--- src/rtl/uart_rx_ctrl.sv ---
// UART receive frame sequencer: counts oversample edges and bit positions, drives the
// sampler/deserializer/checker enables and folds checker results into a frame-good strobe.
module uart_rx_ctrl #(
    parameter int unsigned DATA_WIDTH = 8
) (
    input  logic       clk,
    input  logic       rst,
    input  logic       RX_IN,
    input  logic       PAR_EN,
    input  logic [5:0] Prescale,
    input  logic       par_err,
    input  logic       strt_glitch,
    input  logic       stp_err,
    output logic [4:0] edge_count,
    output logic [3:0] bit_count,
    output logic       dat_samp_en,
    output logic       strt_chk_en,
    output logic       par_chk_en,
    output logic       stp_chk_en,
    output logic       deser_en,
    output logic       data_valid,
    output logic       busy
);

    localparam logic [3:0] LastBit = 4'(DATA_WIDTH - 1);

    typedef enum logic [2:0] {
        StIdle,
        StStart,
        StData,
        StParity,
        StStop,
        StDone
    } state_e;

    state_e     state_q, state_d;
    logic [4:0] edge_count_q, edge_count_d;
    logic [3:0] bit_count_q, bit_count_d;
    logic [5:0] p_q;
    logic       start_frame;
    logic       bit_end;
    logic [4:0] edge_next;
    logic       data_valid_d;
    logic [5:0] half_pt;
    logic [5:0] deser_pt;

    logic dat_samp_en_q, strt_chk_en_q, par_chk_en_q, stp_chk_en_q;
    logic deser_en_q, data_valid_q, busy_q;

    assign bit_end   = ({1'b0, edge_count_q} == (p_q - 6'd1));
    assign edge_next = bit_end ? 5'd0 : edge_count_q + 5'd1;

    // Shift strobe lands two edges after the mid-bit sample; for the smallest prescales that
    // point falls past the bit, so it is pulled back to the last edge to keep one per bit.
    assign half_pt  = {1'b0, p_q[5:1]} + 6'd3;
    assign deser_pt = (half_pt > (p_q - 6'd1)) ? (p_q - 6'd1) : half_pt;

    always_comb begin
        state_d      = state_q;
        edge_count_d = 5'd0;
        bit_count_d  = 4'd0;
        start_frame  = 1'b0;
        data_valid_d = 1'b0;
        case (state_q)
            StIdle: begin
                if (!RX_IN) begin
                    state_d     = StStart;
                    start_frame = 1'b1;
                end
            end
            StStart: begin
                edge_count_d = edge_next;
                if (bit_end) begin
                    state_d = strt_glitch ? StIdle : StData;
                end
            end
            StData: begin
                edge_count_d = edge_next;
                bit_count_d  = bit_count_q;
                if (bit_end) begin
                    if (bit_count_q == LastBit) begin
                        state_d     = PAR_EN ? StParity : StStop;
                        bit_count_d = 4'd0;
                    end else begin
                        bit_count_d = bit_count_q + 4'd1;
                    end
                end
            end
            StParity: begin
                edge_count_d = edge_next;
                if (bit_end) begin
                    state_d = StStop;
                end
            end
            StStop: begin
                edge_count_d = edge_next;
                if (bit_end) begin
                    state_d = StDone;
                end
            end
            StDone: begin
                data_valid_d = !stp_err && !(PAR_EN && par_err);
                if (!RX_IN) begin
                    state_d     = StStart;
                    start_frame = 1'b1;
                end else begin
                    state_d = StIdle;
                end
            end
            default: state_d = StIdle;
        endcase
    end

    // Outputs are loaded from next-state so they line up with the state they describe.
    always_ff @(posedge clk) begin
        if (!rst) begin
            state_q       <= StIdle;
            edge_count_q  <= 5'd0;
            bit_count_q   <= 4'd0;
            p_q           <= 6'd0;
            dat_samp_en_q <= 1'b0;
            strt_chk_en_q <= 1'b0;
            par_chk_en_q  <= 1'b0;
            stp_chk_en_q  <= 1'b0;
            deser_en_q    <= 1'b0;
            data_valid_q  <= 1'b0;
            busy_q        <= 1'b0;
        end else begin
            state_q       <= state_d;
            edge_count_q  <= edge_count_d;
            bit_count_q   <= bit_count_d;
            if (start_frame) begin
                p_q <= Prescale;
            end
            dat_samp_en_q <= (state_d != StIdle);
            strt_chk_en_q <= (state_d == StStart);
            par_chk_en_q  <= (state_d == StParity);
            stp_chk_en_q  <= (state_d == StStop);
            deser_en_q    <= (state_d == StData) && ({1'b0, edge_count_d} == deser_pt);
            data_valid_q  <= data_valid_d;
            busy_q        <= (state_d != StIdle);
        end
    end

    assign edge_count  = edge_count_q;
    assign bit_count   = bit_count_q;
    assign dat_samp_en = dat_samp_en_q;
    assign strt_chk_en = strt_chk_en_q;
    assign par_chk_en  = par_chk_en_q;
    assign stp_chk_en  = stp_chk_en_q;
    assign deser_en    = deser_en_q;
    assign data_valid  = data_valid_q;
    assign busy        = busy_q;

endmodule

--- config.mk ---
export PLATFORM = asap7
export DESIGN_NAME = uart_rx_ctrl
export DESIGN_NICKNAME = d
export VERILOG_FILES = /design/src/rtl/uart_rx_ctrl.sv
export SDC_FILE = /design/constraint.sdc
export NUM_CORES = 1
export LEC_CHECK = 0
export BUFFER_PORTS_ARGS = -buffer_cell BUFx2_ASAP7_75t_R
export CORE_UTILIZATION = 51
export CORNER = TC
export DETAILED_ROUTE_END_ITERATION = 16
export GPL_ROUTABILITY_DRIVEN = 0
export GPL_TIMING_DRIVEN = 0
export HOLD_SLACK_MARGIN = 2.0
export PLACE_DENSITY = 0.8
export SLEW_MARGIN = 10
export SYNTH_ARGS = -nofsm -noshare
export SYNTH_HDL_FRONTEND = slang
export SYNTH_SLANG_ARGS = --single-unit
--- constraint.sdc ---
# times in ps, capacitances in fF
create_clock -name clk -period 350 [get_ports clk]
set_input_delay 35 -clock clk [delete_from_list [all_inputs] [get_ports clk]]
set_output_delay 35 -clock clk [all_outputs]
set_load 3 [all_outputs]
### After elaboration in Yosys (flattened, before gate mapping)

Cells that the tools add are included.

| word-level totals | value |
|---|---|
| flip-flop bits (word level) | 24 |
| bits of input ports | 13 |

| cells by class | value |
|---|---|
| $add $sub $neg | 4 |
| $lt $le $gt $ge | 1 |
| equality and inequality tests | 12 |
| muxes and demuxes | 16 |
| reduce and logical (&&, ||, !) cells | 11 |

Operator list:

| kind | count |
|---|---|
| 3-bit 2-to-1 mux | 7 |
| 3-bit one-hot mux with 6 select lines | 1 |
| 3-bit by 2-bit == test with 1-bit output, second input constant | 4 |
| 5-bit by 6-bit == test with 1-bit output | 2 |
| 5-bit 2-to-1 mux | 2 |
| 3-bit == test, second input constant | 3 |
| 5-bit by 2-bit adder with 6-bit output, second input constant | 1 |
| 3-bit by 1-bit == test with 1-bit output, second input constant | 2 |
| 6-bit > comparator | 1 |
| 6-bit 2-to-1 mux | 1 |
| 6-bit by 1-bit subtractor with 6-bit output, second input constant | 1 |
| 5-bit by 1-bit adder with 5-bit output, second input constant | 1 |
| 4-bit by 1-bit adder with 4-bit output, second input constant | 1 |
| 4-bit by 3-bit == test with 1-bit output, second input constant | 1 |
| 4-bit 2-to-1 mux | 1 |
| 2-bit AND reduction | 2 |
| 4-bit OR reduction | 1 |
| 1-bit logical AND | 3 |
| 3-bit zero test | 1 |
| 1-bit 2-to-1 mux | 3 |
| 3-bit nonzero test | 1 |
| 1-bit zero test | 2 |
| 2-bit 2-to-1 mux | 1 |
| 2-bit OR reduction | 1 |

### Depth between registers and ports, before layout

Gate-level depths: netlist of the first run.

| logic depth | value |
|---|---|
| word-level depth | 6 |
| depth in mapped cells | 9 |
| mapped depth without buffers | 7 |

### Worst setup path before layout of the first run

Ideal clock, no wire load.

| timing path | value |
|---|---|
| path type | register to register |
| start point | reg p_q[1] |
| end point | reg deser_en_q, in the netlist deser_en |
| library setup time | 20.5 ps |
| arrival time | 316.6 ps |
| path slack | 12.8 ps |
| cell stages (with the launch flop) | 10 |
| buffers on the path | 2 |
| clock period less this slack | 337.2 ps |
| cells stage by stage | DFFHQNx1 -> BUFx4f -> AND4x1 -> XNOR2x2 -> OR3x1 -> OA21x2 -> BUFx2 -> NAND2x1 -> AO32x1 -> AND5x2 |

| between the ends | value |
|---|---|
| cells in the longest elaborated chain, start to end | 6 |
| elaborated cells between the ends (all ways) | 15 |
| classes of those cells | add/sub: 2; order compare: 1; eq/ne: 3; mux: 8; reduce/logical: 1 |

RTL lines:

| what | line | text |
|---|---|---|
| start: declaration | 39 | `logic [5:0] p_q;` |
| start signal: assignment | 133 | `p_q <= Prescale;` |
| branches (longest 5 deep; another with 6-bit by 1-bit subtractor with 6-bit output) | n/a |  |
| 1-bit logical AND (*) | 139 | `deser_en_q <= (state_d == StData) && ({1'b0, edge_count_d} == deser_pt);` |
| end signal: assignment | 139 |  |
| end: declaration | 48 | `logic deser_en_q, data_valid_q, busy_q;` |

Every way passes the cells marked *.
A chain may end at the register's enable or synchronous reset.

### Worst setup path after layout of the first run

| timing path | value |
|---|---|
| start point | reg p_q[2] |
| end point | reg bit_count_q[2], in the netlist bit_count[2] |

| between the ends | value |
|---|---|
| cells in the longest elaborated chain, start to end | 2 |

RTL lines:

| what | line | text |
|---|---|---|
| 6-bit by 1-bit subtractor with 6-bit output | 50 | `assign bit_end = ({1'b0, edge_count_q} == (p_q - 6'd1));` |
| 5-bit by 6-bit == test with 1-bit output | 50 |  |
| end signal: assignment | 131 | `bit_count_q <= bit_count_d;` |
| end: declaration | 38 | `logic [3:0] bit_count_q, bit_count_d;` |

Every way passes these cells.

==> impl_metrics.env, run 1 <==
export IMPL_status="finished clean"
export IMPL_core_um2=43.0
export IMPL_synthDominantCellAreaShare_pct=30.7
export IMPL_r2r_start="p_q[2]"
export IMPL_swShare_pct=31.1
export IMPL_ios=29
export IMPL_yosysUniqueCellTypes=31
export IMPL_syn_area_um2=22.8
export IMPL_top_layer="M5"
export IMPL_cp_slowest_cell="DFFHQNx1"
export IMPL_seqPwrFrac_pct=45.2
export IMPL_fin_crit_ps=342
export IMPL_fin_skew_ps=4.26
export IMPL_grt_usage_pct=6.51
export IMPL_place_ws_ps=-4.86
export IMPL_viasPerCell=6.25
export IMPL_path_max_fanout=10
export IMPL_vias=1651
export IMPL_rows=24
export IMPL_dieHeight_um=8.68
export IMPL_maxSlewHeadroom_pct=82.4
export IMPL_r2r_slack_ps=8
export IMPL_holdPathStages=2
export IMPL_cp_end_kind="flop"
export IMPL_numCtsBuffers=3
export IMPL_synth_seq_cells=24
export IMPL_final_area_um2=27.1
export IMPL_required_ps=392
export IMPL_port_buffer_count=28
export IMPL_drv_slew=0
export IMPL_wl_per_cell_um=1.45
export IMPL_dpl_hpwl_um=298
export IMPL_gr_total_overflow=0
export IMPL_fin_cells=264
export IMPL_holdPathEnd="p_q[4]"
export IMPL_hold_class="input pin to flop"
export IMPL_wl_m2_um=140
export IMPL_yosys_top_cells_area="DFFHQNx1, XNOR2x2, OA211x2, AND3x1, INVx1"
export IMPL_grt_pass1_vias=1547
export IMPL_dr_wl_m4_um=35
export IMPL_m3_length_um=196
export IMPL_timing_hold_ws_ps=10.6
export IMPL_place_area_um2=26.2
export IMPL_dp_cells=255
export IMPL_clockBufferDepth=2
export IMPL_clk_latency_ps=49
export IMPL_finalSetupViolCount=0
export IMPL_synth_top_area_cell="DFFHQNx1"
export IMPL_hold_viol_final=0
export IMPL_antennaDiodeCount=0
export IMPL_critPathKind="flop to flop"
export IMPL_irDropWorstVdd_uv=1710
export IMPL_p_int_uw=131
export IMPL_layout_setup_ws_ps=7.94
export IMPL_crit_chain="BUFx6f -> AND4x1 -> XNOR2x2 -> OR3x1 -> BUFx3 -> OR3x1 -> OR2x2 -> XNOR2x2 -> AND2x2"
export IMPL_layout_nets=231
export IMPL_arrival_ps=384
export IMPL_die_area_um2=75.4
export IMPL_max_stage_delay_ps=61
export IMPL_htreeDepth=1
export IMPL_drc_errors=0
export IMPL_clk_pin_slew_worst_paths_ps=39
export IMPL_grt_max_degree=13
export IMPL_drt_total_wl_um=384
export IMPL_clockPowerShare_pct=17.1
export IMPL_rsz0062_at_grt="false"
export IMPL_hp_start="Prescale[4]"
export IMPL_syn_avg_cell_area_um2=0.127
export IMPL_p_leak_nw=24.1
export IMPL_cts_sinks=24
export IMPL_syn_num_nets=192
export IMPL_power_density_mw_per_mm2=6990
export IMPL_p_sw_uw=59.1
export IMPL_combinationalPowerShare_pct=37.7
export IMPL_worstMarginPinSlew_ps=56.3
export IMPL_cts_tree="built"
export IMPL_grt_pass1_wl_um=649
export IMPL_worstReg2RegEnd="bit_count[2]"
export IMPL_drive_gt1_share_pct=44.0
export IMPL_ys_warnings_count=1
export IMPL_fin_crit_sh_pct=97.7
export IMPL_seq_area_frac_synth_pct=30.7
export IMPL_synthCells=179
export IMPL_worst_r2r_path_depth=9
export IMPL_syn2layout_area_growth_pct=19.2
export IMPL_root_buffer="BUFx2"
export IMPL_dr_pass1_iters=3
export IMPL_fmax_mhz=2920
export IMPL_drtIter0Drc=34
export IMPL_cap_violations=0
export IMPL_die_x_um=8.68
export IMPL_ant_nets=0
export IMPL_initial_core_util_pct=52.9
export IMPL_cp_start_kind="flop"
how the worst max path moves through the flow:
stage / from / slack (ps) / cells after the start / end
2_1_floorplan: p_q[1] / 13 / 9 / deser_en
3_3_place_gp: p_q[1] / -3 / 9 / deser_en
3_5_place_dp: p_q[1] / -5 / 9 / deser_en
4_1_cts: p_q[4] / 5 / 8 / deser_en
5_1_grt: p_q[2] / 1 / 8 / deser_en
6_report: p_q[2] / 8 / 9 / bit_count[2]
routing by layer:
layer / up-vias / track usage (%)
M1: 676 / -
M2: 876 / 13.6
M3: 83 / 13.7
M4: 16 / 2.22
M5: 0 / 1.98
M6: 0 / 0
M7: - / 0
metrics by stage:
stage               setup TNS [ps]  total power [mW]  util, %
floorplan                        0             0.147        -
global placement             -3.48             0.155     60.9
detailed placement           -4.86             0.156     60.9
CTS                              0             0.187     62.1
global route                     0             0.195     63.1
finish                           0             0.190     63.1
critical path, delay by kind of cell, from the launching register on:
family                 cells  cell delay [ps]
AND/OR/NAND/NOR            5              155
buffers and inverters      2               49
XOR/XNOR                   2               69
flip-flops                 1               61
layout by cell type, fill, tap and decap left out, types with 6 or more instances in the layout:
master,count
OA211x2,11
AND4x1,6
AND2x2,11
INVx1,24
AO21x1,7
BUFx2,38
DFFHQNx1,24
BUFx3,7
XNOR2x2,12
NAND2x1,11
AND3x1,13
OR3x1,9
flip-flops by register name, summed over array words and instances, names as in the netlist:
signal / count
p_q: 6
data_valid: 1
busy: 1
par_chk_en: 1
deser_en: 1
state_q: 3
strt_chk_en: 1
edge_count: 5
stp_chk_en: 1
bit_count: 4
power by group through the flow:
stage	Combinational, mW	Sequential, mW	Clock [mW]
global route	0.0744	0.0860	0.0344
CTS	0.0682	0.0859	0.0327
global placement	0.0656	0.0895	0
floorplan	0.0576	0.0894	0
detailed placement	0.0663	0.0895	0
finish	0.0715	0.0858	0.0325
cell type report:
cell class / instances / area, um^2
Inverter: 25 / 1.11
Timing Repair Buffer: 35 / 2.62
Multi-Input combinational cell: 118 / 13.7
Buffer: 11 / 1.12
Sequential cell: 24 / 7.00
Clock buffer: 3 / 0.219
Fill cell: 232 / 15.9
Tap cell: 48 / 1.40
timing repair:
action / CTS / global route
setup endpoints to repair: 1 / 1
gates resized for setup: 1 / 1
hold buffers: 2 / 0
endpoints found under the hold margin: 1 / 0
pin swaps: 2 / 3
setup buffers: 2 / 3
cells in the mapped netlist:
library cell / number
AND2x2: 11
AND3x1: 13
AND4x1: 6
AND5x1: 1
AND5x2: 2
AO21x1: 7
AO22x1: 1
AO32x1: 2
AOI211x1: 2
AOI21x1: 1
BUFx2: 6
BUFx3: 2
BUFx4f: 1
BUFx6f: 3
DFFHQNx1: 24
INVx1: 24
INVx2: 1
NAND2x1: 11
NAND3x1: 3
NOR2x1: 3
NOR3x1: 4
OA211x2: 11
OA21x2: 3
OAI21x1: 2
OAI22x1: 1
OR2x2: 4
OR3x1: 9
OR4x1: 4
XNOR2x1: 4
XNOR2x2: 12
XOR2x2: 1
kinds of logic after synthesis:
family	share of synthesized area [%]
and+or+nand+nor	32.1
buffers and inverters	9.99
AOI/OAI and AO/OA	15.0
DFF	30.7
xor gates and xnor gates	12.2
(Power assumes the default switching activity.)
==> inputs of run 2 (changes only) <==
- PLACE_DENSITY: 0.8 -> 0.76
==> run 2 against run 1 <==
Clock-buffer cell count increased by 1. First-iteration DRC count grew 32%. Final cell count rose by 0.38%. Power up 3.2%. Non-clock buffer count stayed put. Critical endpoint is now deser_en. Largest power group unchanged.
==> impl_metrics.env, run 2 (synthesized netlist as in run 1, its figures left out) <==
export IMPL_hp_start="Prescale[2]"
export IMPL_cp_end_kind="flop"
export IMPL_crit_chain="BUFx6f -> XNOR2x1 -> AND5x1 -> OR3x1 -> BUFx3 -> NAND2x1 -> OAI22x1 -> AND3x1 -> AND5x2"
export IMPL_cp_slowest_cell="DFFHQNx1"
export IMPL_cp_start_kind="flop"
export IMPL_clk_pin_slew_worst_paths_ps=42
export IMPL_syn2layout_area_growth_pct=19.2
export IMPL_vias=1638
export IMPL_place_ws_ps=-1.74
export IMPL_cap_violations=0
export IMPL_rsz0062_at_grt="false"
export IMPL_timing_critical_path_buf_inv=2
export IMPL_worst_r2r_path_depth=9
export IMPL_drive_gt1_share_pct=43.8
export IMPL_drv_slew=0
export IMPL_combinationalPowerShare_pct=36.0
export IMPL_fin_cells=265
export IMPL_layout_setup_ws_ps=9.41
export IMPL_die_area_um2=75.4
export IMPL_antennaDiodeCount=0
export IMPL_status="finished clean"
export IMPL_power_density_mw_per_mm2=7210
export IMPL_grt_usage_pct=6.66
export IMPL_hold_viol_final=0
export IMPL_wl_per_cell_um=1.50
export IMPL_final_setup_tns_ps=0
export IMPL_top_register="p_q"
export IMPL_m3_length_um=202
export IMPL_ant_nets=0
export IMPL_viasPerCell=6.18
export IMPL_fin_crit_ps=341
export IMPL_holdPathEnd="p_q[2]"
export IMPL_ios=29
export IMPL_finalSetupViolCount=0
export IMPL_numCtsBuffers=3
export IMPL_drtIter0Drc=45
export IMPL_cts_sinks=24
export IMPL_wl_m2_um=152
export IMPL_grt_pass1_wl_um=666
export IMPL_timing_hold_ws_ps=9.88
export IMPL_dr_wl_m4_um=28
export IMPL_crit_family="simple AND/OR/NAND/NOR gates"
export IMPL_root_buffer="BUFx2"
export IMPL_swShare_pct=31.1
export IMPL_irDropWorstVdd_uv=1990
export IMPL_clockBufferDepth=2
export IMPL_critPathKind="flop to flop"
export IMPL_p_leak_nw=24.3
export IMPL_r2r_slack_ps=9
export IMPL_worstReg2RegEnd="deser_en"
export IMPL_seqPwrFrac_pct=43.8
export IMPL_grt_max_degree=14
export IMPL_dpl_hpwl_um=313
export IMPL_largest_reg_flops=6
export IMPL_die_x_um=8.68
export IMPL_p_total_uw=196
export IMPL_gr_total_overflow=0
export IMPL_fmax_mhz=2940
export IMPL_drc_errors=0
export IMPL_initial_core_util_pct=52.9
export IMPL_dp_cells=255
export IMPL_dieHeight_um=8.68
export IMPL_clk_latency_ps=50
export IMPL_fin_skew_ps=4.06
export IMPL_max_stage_delay_ps=61
export IMPL_final_common_cell="BUFx2"
export IMPL_fin_crit_sh_pct=97.3
export IMPL_arrival_ps=383
export IMPL_cts_tree="built"
export IMPL_maxSlewHeadroom_pct=82.2
export IMPL_clockPowerShare_pct=20.2
export IMPL_layout_nets=231
export IMPL_mostFrequentLayoutCells="BUFx2, INVx1, DFFHQNx1"
export IMPL_htreeDepth=1
export IMPL_required_ps=392
export IMPL_worstMarginPinSlew_ps=57.0
export IMPL_holdPathStages=2
export IMPL_core_um2=43.0
export IMPL_r2r_start="p_q[2]"
export IMPL_hold_class="input pin to flop"
export IMPL_p_int_uw=135
export IMPL_dr_pass1_iters=2
export IMPL_drt_total_wl_um=398
export IMPL_rows=24
export IMPL_path_max_fanout=10
export IMPL_grt_pass1_vias=1560
export IMPL_port_buffer_count=28
export IMPL_p_sw_uw=60.9
-- run 2: routing by layer --
metal  vias up  global-route usage, %  part of all wire, %
M7           -                      0                    0
M6           0                      0                    0
M5           0                   1.98                  3.5
M4          17                   2.05                  7.0
M3          73                   13.8                   51
M2         872                   14.4                   38
M1         676                      -                    -
-- run 2: timing repair --
action,CTS,global route
setup endpoints to repair,1,2
setup buffers,1,4
gates resized for setup,0,1
hold endpoints to repair,1,0
hold buffers,2,0
pin swaps,1,2
-- run 2: cell type report --
class                      instances  area [um^2]
fill                             236         15.9
multi-input combinational        118         13.5
sequential                        24         7.00
timing repair buffer              35         2.68
tap                               48         1.40
buffer                            11         1.12
inverter                          25         1.11
clock buffer                       4        0.335
-- run 2: how the worst max path moves through the flow --
| stage | start | end | slack, ps | cells after the start |
|---|---|---|---|---|
| floorplan | p_q[1] | deser_en | 13 | 9 |
| global placement | p_q[1] | deser_en | -0.04 | 9 |
| detailed placement | p_q[1] | deser_en | -2 | 9 |
| CTS | p_q[1] | deser_en | 2 | 8 |
| global route | p_q[2] | bit_count[2] | 0.2 | 9 |
| finish | p_q[2] | deser_en | 9 | 9 |
-- run 2: power by group through the flow --
stage / combinational [mW] / sequential (mW) / clock (mW)
CTS: 0.0681 / 0.0858 / 0.0399
detailed placement: 0.0665 / 0.0895 / 0
finish: 0.0705 / 0.0858 / 0.0396
floorplan: 0.0576 / 0.0894 / 0
global route: 0.0733 / 0.0859 / 0.0415
global placement: 0.0652 / 0.0895 / 0
-- run 2: through the flow --
stage / utilization (%) / area [um^2]
final: 63.1 / 27.1
after global routing: 63.1 / 27.1
after CTS: 62.2 / 26.8
after detailed placement: 60.9 / 26.2
after global placement: 60.9 / 26.2
after floorplan: - / 22.8
